`src/rtl/packet_source.sv`:
```
// Flit-channel packet generator: header {dest, seq}, PKT_LEN-1 counting body flits, GAP idle cycles.
// Optional XOR checksum tail flit when PACKET_SOURCE_CHECKSUM_EN is defined.
module packet_source #(
  parameter int unsigned SIZE         = 8,
  parameter int unsigned CHANNEL_BITS = 3,
  parameter int unsigned PKT_LEN      = 4,
  parameter int unsigned GAP          = 2
) (
  input  logic                    clk,
  input  logic                    reset,
  input  logic                    enable,
  input  logic [CHANNEL_BITS-1:0] dest,
  output logic                    ch_req,
  output logic [SIZE-1:0]         ch_flit,
  input  logic                    ch_ack,
  output logic                    pkt_sent,
  output logic                    busy
);

  localparam int unsigned SEQ_W    = SIZE - CHANNEL_BITS;
  localparam int unsigned IDX_W    = $clog2(PKT_LEN);
  localparam int unsigned GAP_W    = (GAP > 1) ? $clog2(GAP) : 1;
  localparam int unsigned GAP_LAST = (GAP > 0) ? GAP - 1 : 0;

  typedef enum logic [2:0] {
    ST_IDLE,
    ST_HEAD,
    ST_BODY,
`ifdef PACKET_SOURCE_CHECKSUM_EN
    ST_TAIL,
`endif
    ST_GAP
  } state_t;

  state_t             state_q, state_d;
  logic               req_q, req_d;
  logic [SIZE-1:0]    flit_q, flit_d;
  logic               sent_q, sent_d;
  logic               busy_q, busy_d;
  logic [SEQ_W-1:0]   seq_q, seq_d;
  logic [IDX_W-1:0]   idx_q, idx_d;
  logic [GAP_W-1:0]   gcnt_q, gcnt_d;
`ifdef PACKET_SOURCE_CHECKSUM_EN
  logic [SIZE-1:0]    csum_q, csum_d;
`endif
  logic               xfer;
  logic               eop;

  // Body flit payload: (seq*PKT_LEN + idx) mod 2^SIZE
  function automatic logic [SIZE-1:0] body_flit(input logic [SEQ_W-1:0] s,
                                                 input logic [IDX_W-1:0] i);
    return SIZE'(s) * SIZE'(PKT_LEN) + SIZE'(i);
  endfunction

  assign xfer = req_q & ch_ack;

  always_comb begin
    state_d = state_q;
    req_d   = req_q;
    flit_d  = flit_q;
    sent_d  = 1'b0;
    busy_d  = busy_q;
    seq_d   = seq_q;
    idx_d   = idx_q;
    gcnt_d  = gcnt_q;
`ifdef PACKET_SOURCE_CHECKSUM_EN
    csum_d  = csum_q;
`endif
    eop     = 1'b0;

    case (state_q)
      ST_IDLE: begin
        if (enable) begin
          state_d = ST_HEAD;
          req_d   = 1'b1;
          busy_d  = 1'b1;
          flit_d  = {dest, seq_q};
        end
      end
      ST_HEAD: begin
        if (xfer) begin
          state_d = ST_BODY;
          idx_d   = IDX_W'(1);
          flit_d  = body_flit(seq_q, IDX_W'(1));
`ifdef PACKET_SOURCE_CHECKSUM_EN
          csum_d  = flit_q;
`endif
        end
      end
      ST_BODY: begin
        if (xfer) begin
`ifdef PACKET_SOURCE_CHECKSUM_EN
          csum_d = csum_q ^ flit_q;
`endif
          if (idx_q == IDX_W'(PKT_LEN - 1)) begin
`ifdef PACKET_SOURCE_CHECKSUM_EN
            state_d = ST_TAIL;
            flit_d  = csum_q ^ flit_q;
`else
            eop     = 1'b1;
`endif
          end else begin
            idx_d  = idx_q + IDX_W'(1);
            flit_d = body_flit(seq_q, idx_q + IDX_W'(1));
          end
        end
      end
`ifdef PACKET_SOURCE_CHECKSUM_EN
      ST_TAIL: begin
        if (xfer) eop = 1'b1;
      end
`endif
      ST_GAP: begin
        if (gcnt_q == GAP_W'(GAP_LAST)) state_d = ST_IDLE;
        else                            gcnt_d  = gcnt_q + GAP_W'(1);
      end
      default: state_d = ST_IDLE;
    endcase

    // Shared end-of-packet bookkeeping for the last flit transfer
    if (eop) begin
      state_d = (GAP > 0) ? ST_GAP : ST_IDLE;
      req_d   = 1'b0;
      busy_d  = 1'b0;
      sent_d  = 1'b1;
      seq_d   = seq_q + SEQ_W'(1);
      gcnt_d  = '0;
    end
  end

  always_ff @(posedge clk) begin
    if (reset) begin
      state_q <= ST_IDLE;
      req_q   <= 1'b0;
      flit_q  <= '0;
      sent_q  <= 1'b0;
      busy_q  <= 1'b0;
      seq_q   <= '0;
      idx_q   <= '0;
      gcnt_q  <= '0;
`ifdef PACKET_SOURCE_CHECKSUM_EN
      csum_q  <= '0;
`endif
    end else begin
      state_q <= state_d;
      req_q   <= req_d;
      flit_q  <= flit_d;
      sent_q  <= sent_d;
      busy_q  <= busy_d;
      seq_q   <= seq_d;
      idx_q   <= idx_d;
      gcnt_q  <= gcnt_d;
`ifdef PACKET_SOURCE_CHECKSUM_EN
      csum_q  <= csum_d;
`endif
    end
  end

  assign ch_req   = req_q;
  assign ch_flit  = flit_q;
  assign pkt_sent = sent_q;
  assign busy     = busy_q;

endmodule
```
`config.mk`:
```
export PLATFORM = ihp-sg13g2
export DESIGN_NAME = packet_source
export DESIGN_NICKNAME = d
export VERILOG_FILES = /design/src/rtl/packet_source.sv
export SDC_FILE = /design/constraint.sdc
export NUM_CORES = 1
export LEC_CHECK = 0
export ABC_AREA = 1
export BUFFER_PORTS_ARGS = -buffer_cell sg13g2_buf_2
export CAP_MARGIN = 20
export CORE_MARGIN = 18
export CORE_UTILIZATION = 40
export DETAILED_ROUTE_END_ITERATION = 6
export HOLD_SLACK_MARGIN = 0.06
export PLACE_DENSITY = 0.67
export SETUP_SLACK_MARGIN = 0.02
export SYNTH_ARGS = -nofsm -noshare
export SYNTH_HDL_FRONTEND = slang
export SYNTH_SLANG_ARGS = --single-unit
export TNS_END_PERCENT = 20
```
`constraint.sdc`:
```
create_clock -name clk -period 1.45 [get_ports clk]
set_clock_uncertainty 0.15 [all_clocks]
set_input_delay 0.2175 -clock clk [delete_from_list [all_inputs] [get_ports clk]]
set_output_delay 0.2175 -clock clk [all_outputs]
set_load 0.05 [all_outputs]
```
**Word level (Yosys, flattened, before mapping)**

Index checks and enable logic that the tools add are counted.

- Flip-flop bits (word level): 21
- Input port bits: 7
- Output and inout port bits: 11
- Logic and storage cells: 56

- Add/sub/neg operators: 5
- Eq/ne operators: 13
- Mux-type cells: 19
- Bitwise gates (word level): 2
- Reduce and logical (&&, ||, !) cells: 9

Operator list:

| operator | count |
|---|---|
| $mux 8 | 4 |
| $pmux 8 s3 | 1 |
| $ne 2x2->1 const B | 6 |
| $pmux 3 s4 | 1 |
| $reduce_and 4->1 | 3 |
| $mux 3 | 3 |
| $ne 3x3->1 const B | 3 |
| $add 7x1->8 const B | 1 |
| $add 7x2->8 | 1 |
| $mux 2 | 4 |
| $eq 3x2->1 const B | 2 |
| $add 5x1->5 const B | 1 |
| $mux 1 | 5 |
| $reduce_and 5->1 | 1 |
| $pmux 2 s2 | 1 |
| $eq 3x1->1 const B | 1 |
| $logic_not 3->1 | 1 |
| $reduce_bool 3->1 | 1 |
| $add 2x1->2 const B | 1 |
| $eq 2x2->1 const B | 1 |
| $reduce_and 2->1 | 1 |
| $reduce_bool 2->1 | 1 |
| $reduce_or 2->1 | 1 |
| $add 1x1->1 const B | 1 |
| other kinds (2) | 2 |

**Logic depth before layout (Yosys ltp)**

Gate-level depths: netlist (run 1).

- Depth in word-level cells: 6
- Depth in mapped cells: 9
- Mapped depth without buffers: 9

**Least setup slack after synthesis (run 1)**

No wires, ideal clock.

- Path type: reg2reg
- Start: register busy (netlist name)
- End: register flit_q[7], in the netlist ch_flit[7]
- Library setup time: 120 ps
- Data arrival time: 937 ps
- Data required time: 1180 ps
- Setup slack: 243 ps
- Cell stages (with the launch flop): 9
- Buffers on the path: 1
- Period minus slack after synthesis: 1207 ps
- Cell sequence: dfrbpq_1 > nand2_2 > inv_2 > nor2_2 > nor3_2 > buf_8 > nand2_2 > nand2_2 > nor2_2

RTL lines:

| element | RTL line | RTL |
|---|---|---|
| end signal, assigned | 147 | `flit_q <= flit_d;` |
| end, declared | 37 | `logic [SIZE-1:0] flit_q, flit_d;` |

==> results of run 1 <==
==> metrics by stage <==
step | cells | area, um2 | hold slack [ps]
after CTS | 192 | 2446 | 109.1
after global routing | 192 | 2446 | 114.0
after global placement | 186 | 2357 | 133.6
final | 192 | 2446 | 115.6
after detailed placement | 186 | 2357 | 136.0
after floorplan | 168 | 2228 | 114.8
==> cell type report <==
type,instances,share of cell area
Sequential cell,20,0.4006
Multi-Input combinational cell,110,0.3902
Timing Repair Buffer,22,0.08160
Tie cell,20,0.05935
Inverter,15,0.03858
Clock buffer,5,0.02967
==> path summary, 6_finish.rpt <==
path                            from                      end  slack, ps  depth (start not counted)
min                          dest[2]  ch_flit[7]$_SDFFE_PP0P_        120                          5
max reg2reg  state_q[0]$_SDFFE_PP0P_  ch_flit[3]$_SDFFE_PP0P_        250                         10
min reg2reg      gcnt_q$_SDFFE_PP0P_      gcnt_q$_SDFFE_PP0P_        140                          2
max                            reset  ch_flit[3]$_SDFFE_PP0P_        210                          6
==> cells in the mapped netlist <==
master | instances | area [um2]
inv_2 | 4 | 29.03
nor3_2 | 2 | 32.66
inv_4 | 1 | 10.89
nand2_2 | 9 | 97.98
nand2_1 | 26 | 188.7
nand4_1 | 1 | 10.89
nor2b_1 | 5 | 45.36
a21oi_1 | 7 | 63.50
nor3_1 | 3 | 27.22
nand3b_1 | 1 | 12.70
tiehi | 1 | 7.258
a21oi_2 | 1 | 14.52
buf_8 | 2 | 47.17
nor2_2 | 14 | 152.4
nor2_1 | 35 | 254.0
buf_1 | 1 | 7.258
dfrbpq_1 | 20 | 979.8
inv_1 | 10 | 54.43
o21ai_1 | 3 | 27.22
nand2b_1 | 3 | 27.22
==> logic make-up (layout without fill, tap and decap cells) <==
kind of cell,count (synthesis),in the layout
and+or+nand+nor,99,99
DFF,20,20
AOI/OAI and AO/OA,11,11
buffers and inverters,18,42
other,1,20
==> what timing repair did <==
item / CTS / global route
hold buffers: 1 / 0
hold endpoints to repair: 4 / 0
endpoints found under the setup margin: 0 / 0
resized for setup: 0 / 0
==> flip-flops by register name, indices dropped and copies added, names as in the netlist <==
register	flops
seq_q	5
pkt_sent	1
busy	1
state_q	2
ch_flit	8
idx_q	2
gcnt_q	1
==> critical path: stages <==
cell,delay [ps]
dlygate4sd3_1,360
buf_2,110
inv_1,120
buf_1,200
nand2_1,110
nor2_2,50
==> placed cells by master (no fill, tap or decap) <==
cell           synthesis  layout
nor2_1                35      35
nand2_1               26      26
dfrbpq_1              20      20
tiehi                  1      20
buf_2                  0      17
nor2_2                14      14
inv_1                 10      10
nand2_2                9       9
a21oi_1                7       7
nor2b_1                5       5
buf_4                  0       5
inv_2                  4       4
buf_1                  1       4
nand2b_1               3       3
nor3_1                 3       3
o21ai_1                3       3
nor3_2                 2       2
inv_4                  1       1
a21oi_2                1       1
nand4_1                1       1
nand3b_1               1       1
dlygate4sd3_1          0       1
==> power by group through the flow <==
stage | Sequential (mW) | Clock [mW] | Combinational, mW
finish | 0.933 | 0.248 | 0.535
detailed placement | 0.944 | 0 | 0.535
global route | 0.942 | 0.283 | 0.593
floorplan | 1.05 | 0 | 0.324
global placement | 0.941 | 0 | 0.528
CTS | 0.935 | 0.258 | 0.539
==> layer usage <==
metal	routed length, um	share of wire
Metal5	0	0
Metal4	39	0.012
Metal3	1409	0.44
Metal2	1732	0.54
==> results_dict.tcl, run 1 <==
set metrics [dict create \
    maxSlewHeadroom 0.9150 \
    grt_pass1_wl_mm 5.587 \
    grtUsagemetal2 0.1135 \
    p_sw_frac 0.3091 \
    cellLeakagePower_nw 160.4 \
    pwr-share-clk 0.144 \
    p_int_mw 1.185 \
    fin_crit_ps 1245 \
    die_w_um 108.3 \
    outcome "completed" \
    regArea_um2 979.8 \
    syn2layout_area_growth_pct 17.01 \
    cp.required_ps 1370 \
    setup_violations 0 \
    p_per_area_nw_per_um2 701.2 \
    min_period_over_period 0.8586 \
    synthCells 149 \
    place_hpwl_mm 2.588 \
    vias 934 \
    synth_compound_area_frac 0.05035 \
    post-cts-setup-buffers 0 \
    yosys_warnings 1 \
    rows 18 \
    clkTransAtPathRegs_ps 40 \
    start_util 0.4267 \
    crit_fanout 8 \
    worstSetupEndpointType "flop" \
    max_freq_mhz 803.3 \
    antenna_found_initial 0 \
    synth_comb_area_leader "simple AND/OR/NAND/NOR gates" \
    clock-sinks 20 \
    drtIter0Drc 47 \
    synth.distinct_cells 20 \
    grt_use_metal3 0.06617 \
    htree_levels 2 \
    nWellTaps 0 \
    critPathKind "primary input to flop" \
    grt-ovfl-total 0 \
    power_mw 1.715 \
    syn_area_per_cell_um2 14.03 \
    startpoint_type "primary input" \
    cts_max_path_buffers 2 \
    fillers 298 \
    postRouteAntennaNets 0 \
    grt_pass1_vias 991 \
    synth_seq_cells 20 \
    multi_input_area_um2 954.4 \
    grt-busiest-layer "Metal2" \
    grt_util_all_layers 0.04337 \
    die_area_um2 11730 \
    yosys.area_share.simple 0.4063 \
    final_nets 201 \
    grt_setup_unrepaired "no" \
    synth_xor_area_frac 0 \
    final_util 0.4993 \
    core_region_area_um2 4899 \
    fin_ws_ps 205.1 \
    comb_power_share 0.312 \
    via_per_inst 4.865 \
    synth_area_um2 2090 \
    firstDrtPassIters 4 \
    arrival_ps 1170 \
    post_drt_wl_per_cell_um 16.57 \
    sequentialPowerShare 0.544 \
    grt_start_max_net_pins 9 \
    fin_setup_tns_ps 0 \
    ios 18 \
    cts-root-buf "buf_4" \
    pre_cts_slack_ps 237.3 \
    worst_hold_path_type "primary input to flop" \
    p_sw_mw 0.5301 \
    dieHeight_um 108.3 \
    drt_wl_total_mm 3.181 \
    worst_pin_slew_ps 213.0 \
    clk_latency_ps 190 \
    cts_made_buffers 5 \
    insertedDiodeCount 0 \
    synth-seq-area-share 0.4688 \
    hold_viol 0 \
    cap_violations 0 \
    synthMuxAreaShare 0 \
    port_buffers 17 \
    place_congestion 0.4870 \
    slew_viol_final 0 \
    use_metal4 0 \
    cts_tree "built" \
    remaining_drc_errors 0 \
    drive_above_1_share 0.2760 \
    drv_fanout 0 \
    vdd_drop_max_v 0.004857 \
]
No activity file was read; power rests on OpenSTA's default activity.
==> run 2, diff against run 1 <==
CELL_PAD_IN_SITES_DETAIL_PLACEMENT = 2   (was unset)
CELL_PAD_IN_SITES_GLOBAL_PLACEMENT = 2   (was unset)
CORE_ASPECT_RATIO = 1.4   (was unset)
CORE_UTILIZATION = 36   (was 40)
PLACE_DENSITY = 0.88   (was 0.67)
==> results_dict.tcl, run 2 (synthesis results as in run 1) <==
set metrics [dict create \
    r2r-start "state_q[0]$_SDFFE_PP0P_" \
    crit_fanout 7 \
    place_congestion 0.4748 \
    grt_pass1_vias 1072 \
    setup_violations 0 \
    pre_cts_slack_ps 238.9 \
    fillers 403 \
    outcome "completed" \
    post-cts-setup-buffers 0 \
    cp.required_ps 1370 \
    place_hpwl_mm 3.237 \
    grt_pass1_wl_mm 6.516 \
    drv_fanout 0 \
    htree_levels 2 \
    fin_setup_tns_ps 0 \
    dieHeight_um 126.2 \
    max_freq_mhz 774.5 \
    fin_ws_ps 158.9 \
    grt_setup_unrepaired "no" \
    worst_hold_path_type "primary input to flop" \
    hold_viol 0 \
    worstPathCellList "dlygate4sd3_1, buf_2, inv_1, buf_1, nand2_1, nor2_2" \
    ios 18 \
    cts_max_path_buffers 2 \
    clk_latency_ps 190 \
    core_region_area_um2 5550 \
    clkTransAtPathRegs_ps 40 \
    grt_start_max_net_pins 8 \
    worstSetupEndpointType "flop" \
    postRouteAntennaNets 0 \
    layout_commonest_cell "nor2_1" \
    nWellTaps 0 \
    routed-wl-metal4_um 13 \
    insertedDiodeCount 0 \
    worstHoldStart "dest[2]" \
    arrival_ps 1210 \
    drt_wl_total_mm 3.892 \
    grt-ovfl-total 0 \
    cts-root-buf "buf_4" \
    critPathSlowestCell "dlygate4sd3_1" \
    min_to "ch_flit[7]$_SDFFE_PP0P_" \
    grt_use_metal3 0.06625 \
    largest_reg_flops 8 \
    dr_wl_metal3_mm 1.477 \
    r2r_cells 8 \
    post_drt_wl_per_cell_um 20.27 \
    grt_util_all_layers 0.04756 \
    use_metal4 0 \
    start_util 0.3766 \
    min_period_over_period 0.8904 \
    port_buffers 17 \
    firstDrtPassIters 4 \
    vdd_drop_max_v 0.006127 \
    multi_input_area_um2 954.4 \
    worst_pin_slew_ps 223.0 \
    holdPathStages 5 \
    critPathKind "primary input to flop" \
    syn2layout_area_growth_pct 17.01 \
    final_nets 201 \
    p_per_area_nw_per_um2 709.6 \
    antenna_found_initial 0 \
    remaining_drc_errors 0 \
    drtIter0Drc 25 \
    die_area_um2 12670 \
    cpPeakStageDelay_ps 360 \
    grt-busiest-layer "Metal2" \
    grtUsagemetal2 0.1305 \
    cellLeakagePower_nw 193.6 \
    drive_above_1_share 0.2760 \
    reg2reg_to "ch_flit[3]$_SDFFE_PP0P_" \
    clock-sinks 20 \
    slew_viol_final 0 \
    startpoint_type "primary input" \
    layout_common_cells "35 x nor2_1, 26 x nand2_1, 20 x dfrbpq_1, 20 x tiehi, 17 x buf_2" \
    vias 951 \
    die_w_um 100.4 \
    cts_made_buffers 5 \
    via_per_inst 4.953 \
    rows 23 \
    metal2Wirelength_mm 2.401 \
    maxSlewHeadroom 0.9111 \
    cts_tree "built" \
    ff2ff_setup_slack_ps 250 \
    fin_crit_ps 1291 \
    cap_violations 0 \
    regArea_um2 979.8 \
]
[run 2: worst max-delay path by stage]
stage | from | end | slack (ps) | cells past startpoint
5_1_grt | reset | seq_q[2]$_SDFFE_PP0P_ | 80 | 6
2_1_floorplan | busy$_SDFFE_PP0P_ | ch_flit[7]$_SDFFE_PP0P_ | 240 | 8
6_report | reset | ch_flit[4]$_SDFFE_PP0P_ | 160 | 6
3_3_place_gp | ch_ack | ch_flit[7]$_SDFFE_PP0P_ | 290 | 9
4_1_cts | reset | ch_flit[4]$_SDFFE_PP0P_ | 150 | 6
3_5_place_dp | state_q[0]$_SDFFE_PP0P_ | ch_flit[3]$_SDFFE_PP0P_ | 240 | 8
[run 2: power by group]
part / switching [mW] / total, mW / internal (mW)
Sequential: 0.0486 / 0.933 / 0.884
Clock: 0.122 / 0.249 / 0.127
Combinational: 0.380 / 0.554 / 0.174
[run 2: layer usage]
metal | share of wire | vias up
Metal4 | 0.0033 | 0
Metal3 | 0.38 | 4
Metal5 | 0 | -
Metal2 | 0.62 | 407
Metal1 | - | 540
[run 2: critical path: cells and delay by family]
kind          cells  cell delay (ps)
simple gates      2              170
buf+inv           4              810
[run 2: what timing repair did]
action | CTS | global route
endpoints found under the hold margin | 2 | 0
hold buffers | 1 | 0
resized for setup | 0 | 0
[run 2: area by class of cell]
type                            instances  area share
Sequential cell                        20      0.4006
Multi-Input combinational cell        110      0.3902
Timing Repair Buffer                   22     0.08160
Tie cell                               20     0.05935
Inverter                               15     0.03858
Clock buffer                            5     0.02967
[run 2: stage by stage]
step / std cells / area (um2) / hold slack (ps) / total power, mW / util
after floorplan: 168 / 2228 / 114.8 / 1.370 / -
after global placement: 186 / 2357 / 133.7 / 1.474 / 0.4246
after detailed placement: 186 / 2357 / 144.6 / 1.500 / 0.4246
after CTS: 192 / 2446 / 129.0 / 1.757 / 0.4407
after global routing: 192 / 2446 / 135.2 / 1.838 / 0.4407
final: 192 / 2446 / 135.8 / 1.736 / 0.4407
==> run 3, diff against run 2 <==
ABC_AREA = unset   (was 1)
CORE_ASPECT_RATIO = unset   (was 1.4)
CORE_UTILIZATION = 37   (was 36)
PLACE_DENSITY = 0.87   (was 0.88)
==> results_dict.tcl, run 3 <==
set metrics [dict create \
    crit_fanout 8 \
    synth-seq-area-share 0.4982 \
    synth_area_leader_cell "dfrbpq_1" \
    hold_viol 0 \
    syn2layout_area_growth_pct 20.02 \
    rows 19 \
    arrival_ps 1200 \
    critPathSlowestCell "dfrbpq_1" \
    fillers 368 \
    grtUsagemetal2 0.1483 \
    clock-sinks 20 \
    yosysTopAreaCellShare 0.4982 \
    nWellTaps 0 \
    fin_ws_ps 147.7 \
    min_to "ch_flit[6]$_SDFFE_PP0P_" \
    worst_pin_slew_ps 257.9 \
    grt_pass1_wl_mm 6.768 \
    cap_violations 0 \
    hold_slack_ps 105.6 \
    remaining_drc_errors 0 \
    p_per_area_nw_per_um2 505.0 \
    insertedDiodeCount 0 \
    dieHeight_um 108.9 \
    antenna_found_initial 0 \
    yosys_warnings 1 \
    drv_fanout 0 \
    setup_violations 0 \
    clk_latency_ps 190 \
    cts_max_path_buffers 2 \
    dp_cells 155 \
    layout_common_cells "20 x dfrbpq_1, 20 x tiehi, 18 x buf_2" \
    path_buf_inv 2 \
    ios 18 \
    synthCells 120 \
    grt-ovfl-total 0 \
    clkTransAtPathRegs_ps 40 \
    worstPathCellList "buf_1, xnor2_1, buf_2, a221oi_1, nor3_1" \
    largest_reg_flops 8 \
    min_period_over_period 0.8981 \
    grt_pass1_vias 1027 \
    cts_tree "built" \
    cts-root-buf "buf_4" \
    die_w_um 108.9 \
    drt_wl_total_mm 4.262 \
    cp_top_family "buffers and inverters" \
    core_region_area_um2 5206 \
    grt_util_all_layers 0.05221 \
    synth_seq_cells 20 \
    r2r-start "state_q[0]$_SDFFE_PP0P_" \
    place_congestion 0.4698 \
    synthTopCellsByArea "dfrbpq_1 50%, nor3_1 6.5%, a221oi_1 5.2%, nor2_1 4.4%, xnor2_1 4.4%" \
    synth_ff_type "dfrbpq_1" \
    power_mw 1.192 \
    cts_made_buffers 5 \
    firstDrtPassIters 3 \
    start_util 0.3778 \
    startpoint_type "flop" \
    holdPathStages 3 \
    vias 992 \
    via_per_inst 5.940 \
    worst_hold_path_type "primary input to flop" \
    post_drt_wl_per_cell_um 25.52 \
    fin_crit_ps 1302 \
    place_hpwl_mm 3.199 \
    reg2reg_to "ch_flit[4]$_SDFFE_PP0P_" \
    maxSlewHeadroom 0.8971 \
    final_nets 176 \
    r2r_cells 5 \
    htree_levels 2 \
    vdd_drop_max_v 0.002921 \
    cp.required_ps 1350 \
    synth.distinct_cells 23 \
    worstHoldStart "dest[1]" \
    ff2ff_setup_slack_ps 150 \
    use_metal4 0 \
    stdcell_count 167 \
    syn_area_per_cell_um2 16.39 \
    cpPeakStageDelay_ps 240 \
    pre_cts_slack_ps 89.08 \
    drive_above_1_share 0.1557 \
    max_freq_mhz 767.9 \
    grt_start_max_net_pins 9 \
    grt_use_metal3 0.07130 \
    critPathKind "flop to flop" \
    port_buffers 17 \
    postRouteAntennaNets 0 \
    die_area_um2 11860 \
    fin_setup_tns_ps 0 \
    grt_setup_unrepaired "no" \
    synth_area_um2 1967 \
    drtIter0Drc 46 \
    yosysMostFrequentCell "dfrbpq_1" \
    cellLeakagePower_nw 178.1 \
    grt-busiest-layer "Metal2" \
    worstSetupEndpointType "flop" \
    slew_viol_final 0 \
    ys_top_cells_by_count "20 x dfrbpq_1, 14 x nor3_1, 12 x nor2_1, 9 x buf_1" \
    outcome "completed" \
]
run 3: worst max-delay path by stage:
stage | cells past startpoint | from | to
global placement | 5 | ch_ack | ch_flit[2]$_SDFFE_PP0P_
detailed placement | 5 | state_q[0]$_SDFFE_PP0P_ | ch_flit[4]$_SDFFE_PP0P_
finish | 5 | state_q[0]$_SDFFE_PP0P_ | ch_flit[4]$_SDFFE_PP0P_
floorplan | 6 | busy$_SDFFE_PP0P_ | ch_flit[2]$_SDFFE_PP0P_
CTS | 5 | state_q[0]$_SDFFE_PP0P_ | ch_flit[4]$_SDFFE_PP0P_
global route | 5 | state_q[0]$_SDFFE_PP0P_ | ch_flit[4]$_SDFFE_PP0P_
run 3: through the flow:
step                      instance area [um2]  utilization
after global placement                   2214       0.4252
after global routing                     2361       0.4535
final                                    2361       0.4535
after CTS                                2302       0.4423
after detailed placement                 2214       0.4252
after floorplan                          2105            -
run 3: what timing repair did:
action / 4_1_cts / 5_1_grt
endpoints found under the hold margin: 2 / 0
hold buffers: 1 / 0
setup buffers: 0 / 6
gates resized for setup: 0 / 2
setup endpoints to repair: 0 / 5
run 3: cells by family (layout without fill, tap and decap cells):
logic type,Yosys count,after routing,share of synthesized area
compound gates,25,25,0.1438
other cells,1,20,0.003690
flops,20,20,0.4982
xor+xnor,7,7,0.05166
buf+inv,14,42,0.06735
simple gates,53,53,0.2353
run 3: layout make-up:
type	instances	area (um2)	share of cell area
inverter	4	21.77	0.009224
tie	20	145.2	0.06149
multi-input combinational	85	852.8	0.3613
sequential	20	979.8	0.4151
timing repair buffer	33	288.5	0.1222
clock buffer	5	72.58	0.03075
run 3: tightest hold or removal path, stage by stage:
cell and delay, ps:
buf_2 60, a221oi_1 100, nor3_1 40
run 3: per-layer routing:
layer	part of all wire	wire length, um
Metal2	0.61	2579
Metal3	0.38	1636
Metal4	0.011	46
Metal5	0	0
run 3: where the power goes:
part / total (mW) / switching (mW) / internal (mW)
Clock: 0.249 / 0.122 / 0.127
Sequential: 0.788 / 0.0121 / 0.776
Combinational: 0.156 / 0.102 / 0.0540
Total: 1.19 / 0.236 / 0.956
